--- config.mk ---
export PLATFORM = ihp-sg13g2
export DESIGN_NAME = uart_tx_serializer
export DESIGN_NICKNAME = d
export VERILOG_FILES = /design/src/rtl/uart_tx_serializer.sv
export SDC_FILE = /design/constraint.sdc
export NUM_CORES = 1
export LEC_CHECK = 0
export BUFFER_PORTS_ARGS = -buffer_cell sg13g2_buf_4
export CAP_MARGIN = 20
export CORE_UTILIZATION = 45
export CTS_CLUSTER_DIAMETER = 30
export CTS_CLUSTER_SIZE = 7
export DETAILED_ROUTE_END_ITERATION = 12
export PLACE_DENSITY = 0.65
export SKIP_CTS_REPAIR_TIMING = 1
export SYNTH_ARGS = -nofsm -noshare
export SYNTH_HDL_FRONTEND = slang
export SYNTH_SLANG_ARGS = --single-unit
--- constraint.sdc ---
create_clock -name clk -period 3.2 [get_ports clk]
set_input_delay 0.32 -clock clk [delete_from_list [all_inputs] [get_ports clk]]
set_output_delay 0.32 -clock clk [all_outputs]
set_load 0.02 [all_outputs]
--- src/rtl/uart_tx_serializer.sv ---
// UART transmit serializer: valid/ready word in, framed serial bit stream out, timed by a fractional baud NCO.
// Optional UART_TX_TWO_STOP_BITS_EN adds a second stop bit. control_0: [3:0] data_bits, [4] parity_bit, [5] odd_parity.
module uart_tx_serializer #(
  parameter int unsigned CLK_FREQ_HZ   = 50_000_000,
  parameter int unsigned MAX_DATA_BITS = 9
) (
  input  logic                     clk,
  input  logic                     rst,
  input  logic [31:0]              baud_rate_csr,
  input  logic [31:0]              control_0_csr,
  input  logic [MAX_DATA_BITS-1:0] tx_data,
  input  logic                     tx_valid,
  output logic                     tx_ready,
  output logic                     tx,
  output logic [31:0]              status_0
);

  localparam logic [32:0] CLK_F  = 33'(CLK_FREQ_HZ);
  localparam logic [3:0]  MAX_DB = 4'(MAX_DATA_BITS);

  typedef enum logic [2:0] {S_IDLE, S_START, S_DATA, S_PARITY, S_STOP} state_t;

  state_t                   state_q, state_d;
  logic [32:0]              acc_q, acc_d;
  logic [3:0]               bit_cnt_q, bit_cnt_d;
  logic                     err_q, err_d;
  logic [MAX_DATA_BITS-1:0] data_q;
  logic [3:0]               nbits_q;
  logic                     par_en_q, odd_q;
  logic [31:0]              baud_q;
`ifdef UART_TX_TWO_STOP_BITS_EN
  logic                     stop_cnt_q, stop_cnt_d;
`endif

  logic [3:0]               db_w;
  logic                     par_w, odd_w, legal_w, start_w, tick_w, busy_w;
  logic [32:0]              sum_w;
  logic [MAX_DATA_BITS-1:0] masked_w;
  logic                     unused_csr_bits;

  function automatic logic parity_of(input logic [MAX_DATA_BITS-1:0] d, input logic odd);
    return (^d) ^ odd;
  endfunction

  assign db_w            = control_0_csr[3:0];
  assign par_w           = control_0_csr[4];
  assign odd_w           = control_0_csr[5];
  assign unused_csr_bits = ^control_0_csr[31:6];

  assign tx_ready = (state_q == S_IDLE) && !rst && (baud_rate_csr != 32'd0)
                    && ({1'b0, baud_rate_csr} <= CLK_F);
  assign legal_w  = (db_w >= 4'd5) && (db_w <= MAX_DB);
  assign start_w  = tx_valid && tx_ready && legal_w;
  assign sum_w    = acc_q + {1'b0, baud_q};
  assign tick_w   = (sum_w >= CLK_F);

  // Only the low data_bits bits take part in the frame and in parity.
  always_comb begin
    masked_w = '0;
    for (int i = 0; i < MAX_DATA_BITS; i++) begin
      if (4'(i) < db_w) masked_w[i] = tx_data[i];
    end
  end

  always_ff @(posedge clk) begin
    if (rst) begin
      state_q   <= S_IDLE;
      acc_q     <= '0;
      bit_cnt_q <= '0;
      err_q     <= 1'b0;
`ifdef UART_TX_TWO_STOP_BITS_EN
      stop_cnt_q <= 1'b0;
`endif
    end else begin
      state_q   <= state_d;
      acc_q     <= acc_d;
      bit_cnt_q <= bit_cnt_d;
      err_q     <= err_d;
`ifdef UART_TX_TWO_STOP_BITS_EN
      stop_cnt_q <= stop_cnt_d;
`endif
    end
  end

  // Frame configuration is frozen at accept so CSR writes mid-frame are ignored.
  always_ff @(posedge clk) begin
    if (start_w) begin
      data_q   <= masked_w;
      nbits_q  <= db_w;
      par_en_q <= par_w;
      odd_q    <= odd_w;
      baud_q   <= baud_rate_csr;
    end
  end

  always_comb begin
    state_d   = state_q;
    acc_d     = acc_q;
    bit_cnt_d = bit_cnt_q;
    err_d     = err_q;
`ifdef UART_TX_TWO_STOP_BITS_EN
    stop_cnt_d = stop_cnt_q;
`endif
    if (state_q != S_IDLE) acc_d = tick_w ? (sum_w - CLK_F) : sum_w;
    case (state_q)
      S_IDLE: begin
        if (tx_valid && tx_ready) begin
          if (legal_w) begin
            state_d   = S_START;
            acc_d     = '0;
            bit_cnt_d = '0;
            err_d     = 1'b0;
`ifdef UART_TX_TWO_STOP_BITS_EN
            stop_cnt_d = 1'b0;
`endif
          end else begin
            err_d = 1'b1;
          end
        end
      end
      S_START:  if (tick_w) state_d = S_DATA;
      S_DATA: begin
        if (tick_w) begin
          if (bit_cnt_q == nbits_q - 4'd1) state_d = par_en_q ? S_PARITY : S_STOP;
          else bit_cnt_d = bit_cnt_q + 4'd1;
        end
      end
      S_PARITY: if (tick_w) state_d = S_STOP;
      S_STOP: begin
`ifdef UART_TX_TWO_STOP_BITS_EN
        if (tick_w) begin
          if (!stop_cnt_q) stop_cnt_d = 1'b1;
          else state_d = S_IDLE;
        end
`else
        if (tick_w) state_d = S_IDLE;
`endif
      end
      default:  state_d = S_IDLE;
    endcase
  end

  always_comb begin
    tx     = 1'b1;
    busy_w = 1'b1;
    case (state_q)
      S_IDLE:   busy_w = 1'b0;
      S_START:  tx = 1'b0;
      S_DATA:   tx = data_q[bit_cnt_q];
      S_PARITY: tx = parity_of(data_q, odd_q);
      default:  tx = 1'b1;
    endcase
  end

  // status_0: [0] busy, [1] data_bits_error, [2] parity_error (receive side, always 0).
  assign status_0 = {29'd0, 1'b0, err_q, busy_w};

endmodule
Word-level counts from Yosys, hierarchy flattened
Cells that the tools add are included.
{"block": "word_totals", "ff_bits": 88, "output_inout_bits": 34, "elab_cells": 88}
{"block": "classes", "n_addsub": 4, "magnitude_cmp": 14, "eq_ne": 13, "mux": 24, "bitwise_logic": 1, "n_reduce_logical": 15}
{"op": "33-bit 2-to-1 mux", "n": 5}
{"op": "33-bit by 32-bit adder with 33-bit output", "n": 1}
{"op": "33-bit by 26-bit greater-or-equal comparator with 1-bit output, second input constant", "n": 1}
{"op": "33-bit by 26-bit subtractor with 33-bit output, second input constant", "n": 1}
{"op": "32-bit by 26-bit less-or-equal comparator with 1-bit output, second input constant", "n": 1}
{"op": "32-bit nonzero test", "n": 1}
{"op": "3-bit 2-to-1 mux", "n": 8}
{"op": "3-bit by 4-bit < comparator with 1-bit output, first input constant", "n": 4}
{"op": "4-bit 2-to-1 mux", "n": 4}
{"op": "3-bit case mux with 5 select lines", "n": 1}
{"op": "2-bit inequality test, second input constant", "n": 7}
{"op": "9-bit parity", "n": 1}
{"op": "1-bit by 4-bit < comparator with 1-bit output, first input constant", "n": 2}
{"op": "2-bit by 4-bit < comparator with 1-bit output, first input constant", "n": 2}
{"op": "4-bit case mux with 2 select lines", "n": 1}
{"op": "7-bit AND reduction", "n": 1}
{"op": "3-bit by 2-bit equality test with 1-bit output, second input constant", "n": 2}
{"op": "1-bit logical AND", "n": 6}
{"op": "4-bit by 5-bit < comparator with 1-bit output, second input constant", "n": 1}
{"op": "5-bit AND reduction", "n": 1}
{"op": "4-bit by 1-bit adder with 4-bit output, second input constant", "n": 1}
{"op": "1-bit binary-select mux with 4-bit select", "n": 1}
{"op": "4-bit equality test", "n": 1}
{"op": "4-bit by 3-bit greater-or-equal comparator with 1-bit output, second input constant", "n": 1}
{"op": "14 further kinds", "n": 16}

Depth between registers and ports, before layout
Gate-level depths: netlist of the first run.
{"block": "depth", "depth_word": 7, "mapped_depth": 20, "mapped_depth_nobuf": 14}

Least setup slack after synthesis of the first run
OpenSTA, ideal clock, no wires.
{"block": "synth_timing", "path_type": "register -> register", "from": "reg acc_q[7]", "to": "reg acc_q[13]", "setup_time_ns": 0.128, "arrival_ns": 2.515, "t_required_ns": 3.072, "path_slack_ns": 0.557, "stages_incl_launch_ff": 19, "n_path_buf": 4, "period_less_slack_ns": 2.643, "cell_sequence": "dfrbpq_1 > buf_8 > xnor2_1 > nor4_2 > nand4_1 > a221oi_1 > and4_1 > or3_1 > a221oi_1 > and3_1 > a221oi_1 > buf_4 > o21ai_1 > buf_4 > nor3_2 > buf_8 > a221oi_1 > xor2_1 > o21ai_1"}
{"block": "synth_via", "elab_chain_cells": 7, "elab_cells_between_ends": 8, "classes_between": "add/sub: 2; order compare: 1; mux: 5"}
{"element": "start: declaration", "line": "24", "rtl": "logic [32:0] acc_q, acc_d;"}
{"element": "start signal: assignment", "line": "68", "rtl": "acc_q <= '0;"}
{"element": "start signal: assignment", "line": "76", "rtl": "acc_q <= acc_d;"}
{"element": "33-bit by 32-bit adder with 33-bit output *", "line": "54", "rtl": "assign sum_w = acc_q + {1'b0, baud_q};"}
{"element": "33-bit by 26-bit subtractor with 33-bit output / 33-bit by 26-bit greater-or-equal comparator with 1-bit output (equally long branches)", "line": "104, 55"}
{"element": "33-bit 2-to-1 mux * (2 in series)", "line": "104", "rtl": "if (state_q != S_IDLE) acc_d = tick_w ? (sum_w - CLK_F) : sum_w;"}
{"element": "33-bit 2-to-1 mux", "line": "108", "rtl": "if (legal_w) begin"}
{"element": "33-bit 2-to-1 mux", "line": "107", "rtl": "if (tx_valid && tx_ready) begin"}
{"element": "33-bit 2-to-1 mux *", "line": "105", "rtl": "case (state_q)"}
Every way passes the cells marked *; elsewhere a longest branch is shown, timed or not.
A chain may end at the register's enable or synchronous reset.

Final worst setup path of the first run
{"block": "layout_timing", "from": "reg acc_q[13]", "to": "reg state_q[1]"}
{"block": "layout_via", "elab_chain_cells": 4, "elab_cells_between_ends": 7, "classes_between": "add/sub: 1; order compare: 1; eq/ne: 4; reduce/logical: 1"}
{"element": "33-bit by 32-bit adder with 33-bit output *", "line": "54"}
{"element": "33-bit by 26-bit greater-or-equal comparator with 1-bit output *", "line": "55", "rtl": "assign tick_w = (sum_w >= CLK_F);"}
{"element": "2-bit inequality test (no line)"}
{"element": "7-bit AND reduction (no line) *"}
{"element": "end signal: assignment", "line": "75", "rtl": "state_q <= state_d;"}
{"element": "end: declaration", "line": "23", "rtl": "state_t state_q, state_d;"}
Marks and branches as above.

==> results of run 1 <==
[power breakdown]
| group | total [mW] | switching (mW) | internal (mW) |
|---|---|---|---|
| logic | 0.495 | 0.291 | 0.204 |
| clock network | 1.12 | 0.362 | 0.756 |
| registers | 1.58 | 0.0429 | 1.54 |
[synthesized netlist by cell type, drive strengths merged (18+ instances only)]
library cell | count | area (µm²)
buf | 109 | 878
nor4 | 19 | 250
dfrbpq | 88 | 4310
a21oi | 54 | 495
nand3 | 30 | 272
nor2b | 18 | 163
a21o | 22 | 279
nand2 | 76 | 552
xnor2 | 56 | 813
a221oi | 30 | 435
xor2 | 36 | 523
mux2 | 38 | 689
inv | 38 | 209
nor3 | 31 | 296
and2 | 19 | 172
a22oi | 22 | 239
o21ai | 85 | 771
nor2 | 85 | 628
[final timing paths]
kind / depth (start not counted) / to / slack (ps) / startpoint
min reg2reg: 2 / err_q / 300 / err_q
max reg2reg: 17 / state_q[1] / 260 / acc_q[13]
min: 2 / bit_cnt_q[2] / 180 / rst
max: 17 / state_q[1] / 260 / acc_q[13]
[sequential cells by signal (all words and copies together) (netlist names)]
signal,count
bit_cnt_q,4
par_en_q,1
state_q,3
odd_q,1
err_q,1
baud_q,32
data_q,9
nbits_q,4
acc_q,33
[cell usage in the layout (no fill, tap or decap), types with 2 or more instances in the layout]
cell	instances
sg13g2_nor2_1	82
sg13g2_nand4_1	12
sg13g2_nor4_1	15
sg13g2_and3_1	5
sg13g2_nor2_2	3
sg13g2_a21o_1	22
sg13g2_or3_1	5
sg13g2_nor3_2	3
sg13g2_nor3_1	28
sg13g2_inv_1	45
sg13g2_xor2_1	36
sg13g2_or2_1	17
sg13g2_a22oi_1	22
sg13g2_xnor2_1	56
sg13g2_nand3b_1	6
sg13g2_nand2b_1	8
sg13g2_dfrbpq_1	88
sg13g2_buf_4	54
sg13g2_nor4_2	4
sg13g2_tielo	30
sg13g2_nand2_1	76
sg13g2_buf_2	8
sg13g2_and4_1	3
sg13g2_mux2_1	38
sg13g2_or4_1	4
sg13g2_and2_1	19
sg13g2_buf_8	2
sg13g2_mux4_1	2
sg13g2_a221oi_1	30
sg13g2_o21ai_1	85
sg13g2_buf_1	67
sg13g2_tiehi	88
sg13g2_nand3_1	30
sg13g2_nor2b_1	18
sg13g2_buf_16	16
sg13g2_a21oi_1	53
[worst max-delay path, stage by stage (launching register included)]
cell,delay [ps]
sg13g2_dfrbpq_1,250
sg13g2_and2_1,120
sg13g2_a21o_1,130
sg13g2_a221oi_1,220
sg13g2_nand3_1,240
sg13g2_a221oi_1,220
sg13g2_buf_2,140
sg13g2_o21ai_1,150
sg13g2_nor2_1,210
sg13g2_mux2_1,210
sg13g2_nand4_1,70
sg13g2_nand3_1,140
sg13g2_nor3_2,180
sg13g2_buf_2,160
sg13g2_buf_1,130
sg13g2_inv_2,60
sg13g2_and3_1,90
sg13g2_nor4_2,80
[per-layer routing]
layer / global-route usage (%) / vias to the layer above / share of wire, % / routed length [µm]
Metal1: - / 3413 / - / -
Metal5: 0 / - / 0.024 / 6
Metal4: 0.324 / 4 / 3.5 / 897
Metal3: 12.4 / 151 / 43 / 10800
Metal2: 21.4 / 2839 / 54 / 13600
[kinds of logic (layout without fill, tap and decap cells)]
family          Yosys count  in the layout
mux                      40             40
simple gates            338            338
other cells               2            118
compound gates          213            213
buf+inv                 147            193
flops                    88             88
xor+xnor                 92             92
[layout make-up]
| cell class | instances | area [µm²] |
|---|---|---|
| clock buffer | 17 | 749 |
| clock inverter | 8 | 43.5 |
| fill | 1661 | 13000 |
| inverter | 38 | 209 |
| multi-input combinational | 683 | 7320 |
| sequential | 88 | 4310 |
| tie | 118 | 856 |
| timing repair buffer | 130 | 1370 |
==> metrics.log, run 1 <==
INFO  metric worstPathRequired = around 3400 ps
INFO  metric drtIter0Drc = between 400 and 500
INFO  metric commonest_register_cell_after_synthesis = sg13g2_dfrbpq_1
INFO  metric instances_no_fill = 1082
INFO  metric power_density = 215 nW/µm²
INFO  metric cts_max_level = 4
INFO  metric finalSetupTns = 0 ps
INFO  metric core = 27900 µm²
INFO  metric post-route-period-util = 91.9%
INFO  metric synthesis.area_per_instance = 13.8 µm²
INFO  metric place_hpwl = approximately 20000 µm
INFO  metric static-leakage-power = 870 nW
INFO  metric post_synthesis_share_of_cell_area_spent_on_xor_and_xnor_gates = 10.5%
INFO  metric post_synth_inst_count = 920
INFO  metric vias_in_the_first_global_route = 6432
INFO  metric hold_viol_final = 0
INFO  metric wl = 25300 µm
INFO  metric yosysWarningCount = 1
INFO  metric gp_congestion = roughly 0.52
INFO  metric port_buffers = 53
INFO  metric fraction_of_layout_instances_using_a_drive_strength_above_1 = 8.50%
INFO  metric cts_tree = done
INFO  metric worstPathArrival = 3100 ps
INFO  metric status = finished, violations left
INFO  metric worst_setup_path_start_kind = flop
INFO  metric flow.area_growth_from_synthesis = 16.7%
INFO  metric total_congestion_overflow = 0
INFO  metric postSynthRegisterBits = 88
INFO  metric synth_compound_area_share = 17.4%
INFO  metric synth_sequential_area_ratio = 33.9%
INFO  metric vias = 6407
INFO  metric tightest_slew = slightly above 500 ps
INFO  metric finalClockSkew = 4.33 ps
INFO  metric clk_pin_slew_worst_paths = about 30 ps
INFO  metric failing_checks = max-fanout violations
INFO  metric boundaryPins = 110
INFO  metric postRouteAntennaNets = 0
INFO  metric tap-cell-count = 0
INFO  metric design_area = around 15000 µm²
INFO  metric count_of_different_cell_masters_after_synthesis = 37
INFO  metric drv_fanout = 1
INFO  metric setup.worst_path.end_class = flop
INFO  metric netlist_area = 12700 µm²
INFO  metric die_width = 203 µm
INFO  metric synth_comb_area_leader = simple AND/OR/NAND/NOR gates
INFO  metric clk_latency = 300 ps
INFO  metric placed_insts = roughly 1000
INFO  metric route.detailed.vias_per_inst = 5.92
INFO  metric antenna_violations_before_repair = 0
INFO  metric setup_viol = 0
INFO  metric grt.total_usage = a little over 8%
INFO  metric synthMuxAreaShare = 6.02%
INFO  metric utilization = 53.3%
INFO  metric clk_path_buf_depth = 2
INFO  metric first_pass_iters = 5
INFO  metric antenna_cells_inserted = 0
INFO  metric cts-root-buf = sg13g2_buf_8
INFO  metric clock-sinks = 88
INFO  metric power.ir.vdd_worst = 6.97 mV
INFO  metric row_count = between 40 and 50
INFO  metric placed_area = between 10000 and 15000 µm²
INFO  metric final.setup.worst_slack = 261 ps
INFO  metric post-place-ws = 156 ps
INFO  metric route.detailed.wl_per_inst = 23.4 µm
INFO  metric critical_path.max_fanout = 8
INFO  metric die_area = 41300 µm²
INFO  metric timing_worst_setup_path_type = reg -> reg
INFO  metric final_period_minus_worst_setup_slack = 2940 ps
INFO  metric drv_slew = 0
INFO  metric relSlewSlack = 79.3%
INFO  metric cts-buffers-inserted = 17
INFO  metric post-layout-total-power = between 3 and 4 mW
INFO  metric grt_max_degree = 17
INFO  metric drc_violation_count_after_routing = 0
INFO  metric timing.hold.ws = 175 ps
INFO  metric start_util = between 40% and 50%
INFO  metric synth-simple-area-share = 23.5%
INFO  metric min-delay-path-class = in -> reg
INFO  metric fmax = 340 MHz
INFO  metric timing.max_cap.violations = 0
INFO  metric nNetsFinal = about 1200
INFO  metric wire_length_of_the_first_global_routing_pass = about 40000 µm
INFO  metric die_height = 203 µm
No activity file was read; power rests on OpenSTA's default activity.
==> run 2, diff against run 1 <==
- GPL_TIMING_DRIVEN: default -> 0
==> metrics.log, run 2 (synthesized netlist as in run 1, its figures left out) <==
INFO  metric timing_worst_setup_path_type = reg -> reg
INFO  metric total_congestion_overflow = 0 (unchanged)
INFO  metric die_width = 203 µm (unchanged)
INFO  metric wire_length_of_the_first_global_routing_pass = 42900 µm (+7.9%)
INFO  metric finalClockSkew = 6.57 ps (+2.24 ps)
INFO  metric design_area = 15700 µm² (+5.5%)
INFO  metric power.share.switching = 22.0% (+0.26 points)
INFO  metric static-leakage-power = 839 nW (-3.5%)
INFO  metric first_pass_iters = 5 (unchanged)
INFO  metric relative_contribution_of_combinational_cells_to_total_power = 17.6% (+2.1 points)
INFO  metric clock-sinks = 88 (unchanged)
INFO  metric ff2ff_setup_slack = 150 ps (-110 ps)
INFO  metric worst_setup_path_start_kind = flop
INFO  metric drv_slew = 0 (unchanged)
INFO  metric power_report.internal_total = 2.54 mW (+1.5%)
INFO  metric grt_max_degree = 17 (unchanged)
INFO  metric cts-root-buf = sg13g2_buf_8
INFO  metric route.detailed.wl_per_inst = 23.9 µm (+2.3%)
INFO  metric grt.total_usage = 9.08% (+0.82 points)
INFO  metric postRouteAntennaNets = 0 (unchanged)
INFO  metric critical_path.max_fanout = 8 (unchanged)
INFO  metric gp_congestion = 0.518 (-0.96%)
INFO  metric cts_tree = done
INFO  metric pwr-share-clk = 34.4% (-0.6 points)
INFO  metric most_frequent_cells_in_the_layout = 139 x sg13g2_buf_1, 88 x sg13g2_tiehi, 87 x sg13g2_dfrbpq_1
INFO  metric placed_area = 14500 µm² (+4.7%)
INFO  metric vias = 6791 (+6.0%)
INFO  metric most_common_cell_after_layout_fill_and_taps_aside = sg13g2_buf_1
INFO  metric route.detailed.vias_per_inst = 5.82 (-1.7%)
INFO  metric largest_register_ff_count = 33 (unchanged)
INFO  metric core = 27900 µm² (unchanged)
INFO  metric boundaryPins = 110 (unchanged)
INFO  metric sequentialPowerShare = 48.0% (-1.6 points)
INFO  metric timing.hold.ws = 179 ps (+4.05 ps)
INFO  metric regToRegStartpoint = acc_q[8]
INFO  metric biggestRegsByFlops = acc_q (33), baud_q (32), data_q (9)
INFO  metric power.ir.vdd_worst = 6.17 mV (-11%)
INFO  metric setup_viol = 0 (unchanged)
INFO  metric tap-cell-count = 0 (unchanged)
INFO  metric antenna_violations_before_repair = 0 (unchanged)
INFO  metric post-layout-total-power = 3.26 mW (+1.8%)
INFO  metric start_util = 45.7% (unchanged)
INFO  metric flow.area_growth_from_synthesis = 23.1%
INFO  metric cts_max_level = 4 (unchanged)
INFO  metric failing_checks = max-fanout violations
INFO  metric post-route-period-util = 95.3% (+3.4 points)
INFO  metric drtIter0Drc = 421 (-6.9%)
INFO  metric min-delay-path-class = in -> reg
INFO  metric place_hpwl = 22100 µm (+12%)
INFO  metric cts-buffers-inserted = 17 (unchanged)
INFO  metric port_buffers = 51 (-3.8%)
INFO  metric die_area = 41300 µm² (unchanged)
INFO  metric status = finished, violations left
INFO  metric placed_insts = 1116 (+8.0%)
INFO  metric largest_register_by_flop_count = acc_q
INFO  metric nNetsFinal = 1237 (+7.4%)
INFO  metric row_count = 44 (unchanged)
INFO  metric vias_in_the_first_global_route = 6541 (+1.7%)
INFO  metric instances_no_fill = 1167 (+7.9%)
INFO  metric setup.worst_path.end_class = flop
INFO  metric hold_viol_final = 0 (unchanged)
INFO  metric path_delay_family = buffers and inverters
INFO  metric final_period_minus_worst_setup_slack = 3050 ps (+110 ps)
INFO  metric drc_violation_count_after_routing = 0 (unchanged)
INFO  metric drv_fanout = 1 (unchanged)
INFO  metric timing.max_cap.violations = 0 (unchanged)
INFO  metric die_height = 203 µm (unchanged)
INFO  metric hold_start = control_0_csr[4]
INFO  metric ordered_list_of_cells_on_the_worst_path = buf_8 -> xor2_1 -> buf_1 -> nand4_1 -> buf_2 -> a221oi_1 -> nand3_1 -> buf_2 -> a21oi_2 -> a21oi_1 -> xnor2_1 -> nand4_1 -> o21ai_1 -> buf_4 -> nor3_2 -> buf_2 -> buf_8 -> buf_8 -> nor3_2 -> nand3b_1 -> a21oi_1
INFO  metric cp_launch_point = acc_q[8]
INFO  metric worstPathArrival = 3230 ps (+130 ps)
INFO  metric worstPathRequired = 3380 ps (+20 ps)
INFO  metric wl = 27900 µm (+10%)
INFO  metric tightest_slew = 500 ps (-18.3 ps)
INFO  metric fraction_of_layout_instances_using_a_drive_strength_above_1 = 9.94% (+1.4 points)
INFO  metric cp_slowest_cell = sg13g2_dfrbpq_1
INFO  metric clk_pin_slew_worst_paths = 30 ps (about the same)
INFO  metric power_density = 208 nW/µm² (-3.5%)
INFO  metric net-switching-power = 0.716 mW (+3.0%)
INFO  metric clk_latency = 300 ps (about the same)
INFO  metric relSlewSlack = 80.1% (+0.73 points)
INFO  metric fmax = 328 MHz (-3.6%)
INFO  metric clk_path_buf_depth = 2 (unchanged)
INFO  metric critical-path-max-stage-delay = 210 ps (-40 ps)
INFO  metric crit_path_buf_inv_count = 8 (+4)
INFO  metric antenna_cells_inserted = 0 (unchanged)
==> run 2: cell count changes in the layout (fill, tap and decap cells not counted), sizes merged <==
cell,change
buf,+85
==> run 2: power by group through the flow <==
stage                     sequential [mW]  combinational (mW)  clock, mW
after floorplan                      1.57               0.394          0
after global placement               1.57               0.524          0
after detailed placement             1.57               0.543          0
after CTS                            1.56               0.546       1.15
after global routing                 1.56               0.631       1.20
final                                1.56               0.573       1.12
==> run 2: per-layer routing <==
| layer | wire [µm] | vias up | GRT usage (%) |
|---|---|---|---|
| Metal4 | 962 | 0 | 0.227 |
| Metal1 | - | 3588 | - |
| Metal3 | 12200 | 145 | 14.1 |
| Metal5 | 0 | - | 0 |
| Metal2 | 14700 | 3058 | 23.0 |
==> run 2: stage by stage <==
step / setup WS (ps) / TNS (ps) / utilization, %
floorplan: 557 / 0 / -
global placement: 52.3 / 0 / 51.4
detailed placement: -301 / -5650 / 52.1
CTS: -331 / -6540 / 55.0
global route: -40.0 / -134 / 56.3
finish: 151 / 0 / 56.3
==> run 2: worst register-to-register path: cells and delay by family, from the launching register on <==
| family | cells | stage delay (ps) |
|---|---|---|
| buffers and inverters | 8 | 870 |
| and+or+nand+nor | 6 | 750 |
| AOI/OAI and AO/OA | 5 | 690 |
| xor gates and xnor gates | 2 | 390 |
| DFF | 1 | 210 |
==> run 2: cell type report <==
cell class,instances,area (µm²)
fill,1602,12200
multi-input combinational,683,7380
sequential,88,4310
timing repair buffer,114,1310
tie,118,856
buffer,101,822
clock buffer,17,749
inverter,38,209
clock inverter,8,43.5
==> run 2: worst paths after layout <==
check / endpoint / cells after the start
worst max-delay path: bit_cnt_q[2] / 21
worst min-delay path: par_en_q / 3
worst max register to register: bit_cnt_q[2] / 21
worst min register to register: err_q / 2
==> run 3, diff against run 2 <==
- ABC_AREA: default -> 1
- PLACE_DENSITY: 0.65 -> 0.66
==> metrics.log, run 3 <==
INFO  metric wl_metal4 = 675 µm (-30%)
INFO  metric nNetsFinal = 1171 (-5.3%)
INFO  metric net-switching-power = 1.12 mW (+57%)
INFO  metric finalClockSkew = 4.18 ps (-2.39 ps)
INFO  metric fmax = 317 MHz (-3.2%)
INFO  metric failing_checks = max-fanout violations
INFO  metric worstPathArrival = 3320 ps (+90 ps)
INFO  metric die_height = 191 µm (-6.1%)
INFO  metric total_congestion_overflow = 0 (unchanged)
INFO  metric cts-root-buf = sg13g2_buf_8
INFO  metric flow.area_growth_from_synthesis = 28.3%
INFO  metric timing.max_cap.violations = 0 (unchanged)
INFO  metric hold_viol_final = 0 (unchanged)
INFO  metric first_pass_iters = 4 (-1)
INFO  metric die_width = 191 µm (-6.1%)
INFO  metric power_report.internal_total = 2.96 mW (+17%)
INFO  metric row_count = 40 (-9.1%)
INFO  metric final_period_minus_worst_setup_slack = 3150 ps (+102 ps)
INFO  metric power.ir.vdd_worst = 7.25 mV (+17%)
INFO  metric antenna_violations_before_repair = 0 (unchanged)
INFO  metric port_buffers = 53 (+3.9%)
INFO  metric core = 23500 µm² (-16%)
INFO  metric relSlewSlack = 85.6% (+5.5 points)
INFO  metric most_common_cell_after_layout_fill_and_taps_aside = sg13g2_nand2_1
INFO  metric wire_length_of_the_first_global_routing_pass = 34700 µm (-19%)
INFO  metric synth_largest_type_area_fraction = 39.4% (+5.6 points)
INFO  metric vias = 5657 (-17%)
INFO  metric timing.hold.ws = 186 ps (+6.71 ps)
INFO  metric clk_pin_slew_worst_paths = 30 ps (about the same)
INFO  metric count_of_different_cell_masters_after_synthesis = 35 (-5.4%)
INFO  metric postSynthRegisterBits = 88 (unchanged)
INFO  metric antenna_cells_inserted = 0 (unchanged)
INFO  metric drv_fanout = 1 (unchanged)
INFO  metric route.detailed.wl_per_inst = 20.4 µm (-15%)
INFO  metric rsz0062_at_grt = true
INFO  metric power_density = 291 nW/µm² (+40%)
INFO  metric biggestRegsByFlops = acc_q (33), baud_q (32), data_q (9)
INFO  metric relative_contribution_of_combinational_cells_to_total_power = 29.7% (+12 points)
INFO  metric start_util = 46.5% (+0.81 points)
INFO  metric grt.total_usage = 8.38% (-0.70 points)
INFO  metric power.share.switching = 27.5% (+5.5 points)
INFO  metric pwr-share-clk = 27.2% (-7.2 points)
INFO  metric drc_violation_count_after_routing = 0 (unchanged)
INFO  metric boundaryPins = 110 (unchanged)
INFO  metric setup_viol = 0 (unchanged)
INFO  metric largest_register_by_flop_count = acc_q
INFO  metric grt_max_degree = 17 (unchanged)
INFO  metric wl_metal2 = 11700 µm (-20%)
INFO  metric synthesis.area_per_instance = 12.8 µm² (-7.5%)
INFO  metric most_common_library_cells_after_synthesis = 200 x sg13g2_nand2_1, 88 x sg13g2_dfrbpq_1, 88 x sg13g2_inv_1, 81 x sg13g2_a21oi_1, 79 x sg13g2_nor2_1
INFO  metric wl = 22500 µm (-19%)
INFO  metric netlist_area = 10900 µm² (-14%)
INFO  metric route.detailed.vias_per_inst = 5.14 (-12%)
INFO  metric post_synth_inst_count = 854 (-7.2%)
INFO  metric cp_slowest_cell = sg13g2_dfrbpq_2
INFO  metric cts_tree = done
INFO  metric gp_congestion = 0.509 (-1.6%)
INFO  metric synth_sequential_area_ratio = 39.4% (+5.6 points)
INFO  metric detailroute.wirelength.metal3 = 10100 µm (-18%)
INFO  metric cts-buffers-inserted = 17 (unchanged)
INFO  metric timing_worst_setup_path_type = reg -> reg
INFO  metric most_frequent_cells_in_the_layout = 160 x sg13g2_nand2_1, 95 x sg13g2_buf_1, 94 x sg13g2_inv_1
INFO  metric worstPathRequired = 3370 ps (about the same)
INFO  metric clk_latency = 300 ps (about the same)
INFO  metric finalSetupTns = 0 ps (unchanged)
INFO  metric yosysWarningCount = 1 (unchanged)
INFO  metric tightest_slew = 361 ps (-139 ps)
INFO  metric min-delay-path-class = in -> reg
INFO  metric yosys-top-cells-area = sg13g2_dfrbpq_1 39%, sg13g2_nand2_1 13%, sg13g2_a21oi_1 6.7%, sg13g2_nor2_1 5.2%, sg13g2_inv_1 4.4%
INFO  metric clk_path_buf_depth = 2 (unchanged)
INFO  metric yosys.cell_count.top_type = sg13g2_nand2_1
INFO  metric place_hpwl = 18100 µm (-18%)
INFO  metric fraction_of_layout_instances_using_a_drive_strength_above_1 = 15.1% (+5.1 points)
INFO  metric critical_path.max_fanout = 4 (-4)
INFO  metric vias_in_the_first_global_route = 5579 (-15%)
INFO  metric post-route-period-util = 98.5% (+3.2 points)
INFO  metric tap-cell-count = 0 (unchanged)
INFO  metric largest_register_ff_count = 33 (unchanged)
INFO  metric static-leakage-power = 657 nW (-22%)
INFO  metric synth_top_cell_by_area = sg13g2_dfrbpq_1
INFO  metric crit_top_cell = sg13g2_nand2_2
INFO  metric sequentialPowerShare = 43.1% (-4.9 points)
INFO  metric cts_max_level = 4 (unchanged)
INFO  metric post-layout-total-power = 4.08 mW (+25%)
INFO  metric critical-path-max-stage-delay = 190 ps (-20 ps)
INFO  metric die_area = 36400 µm² (-12%)
INFO  metric worst_setup_path_start_kind = flop
INFO  metric postRouteAntennaNets = 0 (unchanged)
INFO  metric status = finished, violations left
INFO  metric commonest_register_cell_after_synthesis = sg13g2_dfrbpq_1
INFO  metric drtIter0Drc = 290 (-31%)
INFO  metric clock-sinks = 88 (unchanged)
INFO  metric setup.worst_path.end_class = flop
INFO  metric drv_slew = 0 (unchanged)
INFO  metric utilization = 59.7% (+3.4 points)
## run 3: cell families (layout without fill, tap and decap cells)
group / after synthesis / in the layout / synth area share [%]
simple gates: 422 / 422 / 31.4
buf+inv: 144 / 275 / 8.48
compound gates: 135 / 135 / 11.6
flops: 88 / 88 / 39.4
xor+xnor: 43 / 43 / 5.71
mux: 20 / 20 / 3.32
other cells: 2 / 118 / 0.133
## run 3: path summary, 6_finish.rpt
path         startpoint          to  slack [ps]  cells past startpoint
max reg2reg    acc_q[0]   acc_q[20]          50                     35
min reg2reg  baud_q[30]  baud_q[30]         290                      2
min          tx_data[7]   data_q[7]         190                      3
max            acc_q[0]   acc_q[20]          50                     35
## run 3: power groups by stage
| stage | logic, mW | registers, mW | clock network [mW] |
|---|---|---|---|
| 3_5_place_dp | 1.07 | 1.77 | 0 |
| 4_1_cts | 1.07 | 1.76 | 1.13 |
| 2_1_floorplan | 0.796 | 1.75 | 0 |
| 6_report | 1.21 | 1.76 | 1.11 |
| 3_3_place_gp | 1.02 | 1.77 | 0 |
| 5_1_grt | 1.35 | 1.77 | 1.18 |
## run 3: cell type report
class	instances	area (µm²)
buffer	53	426
clock buffer	17	749
clock inverter	8	43.5
fill	1364	9490
inverter	91	515
multi-input combinational	620	5860
sequential	88	4320
tie	118	856
timing repair buffer	106	1260
## run 3: per-layer routing
layer / part of all wire, % / track usage (%)
Metal5: 0.12 / 0
Metal4: 3.0 / 0
Metal3: 45 / 13.8
Metal2: 52 / 20.3
## run 3: per-stage QoR
stage               area [µm²]  cells  setup WS [ps]
floorplan                11800    970            372
global placement         12500   1023          -69.1
detailed placement       12700   1041           -289
CTS                      13500   1066           -300
global route             14000   1101           -268
finish                   14000   1101           48.8
## run 3: critical path, delay by kind of cell (launching register included)
kind / cells / cell delay (ps)
xor gates and xnor gates: 1 / 110
and+or+nand+nor: 27 / 2050
AOI/OAI and AO/OA: 3 / 320
buffers and inverters: 4 / 330
DFF: 1 / 190
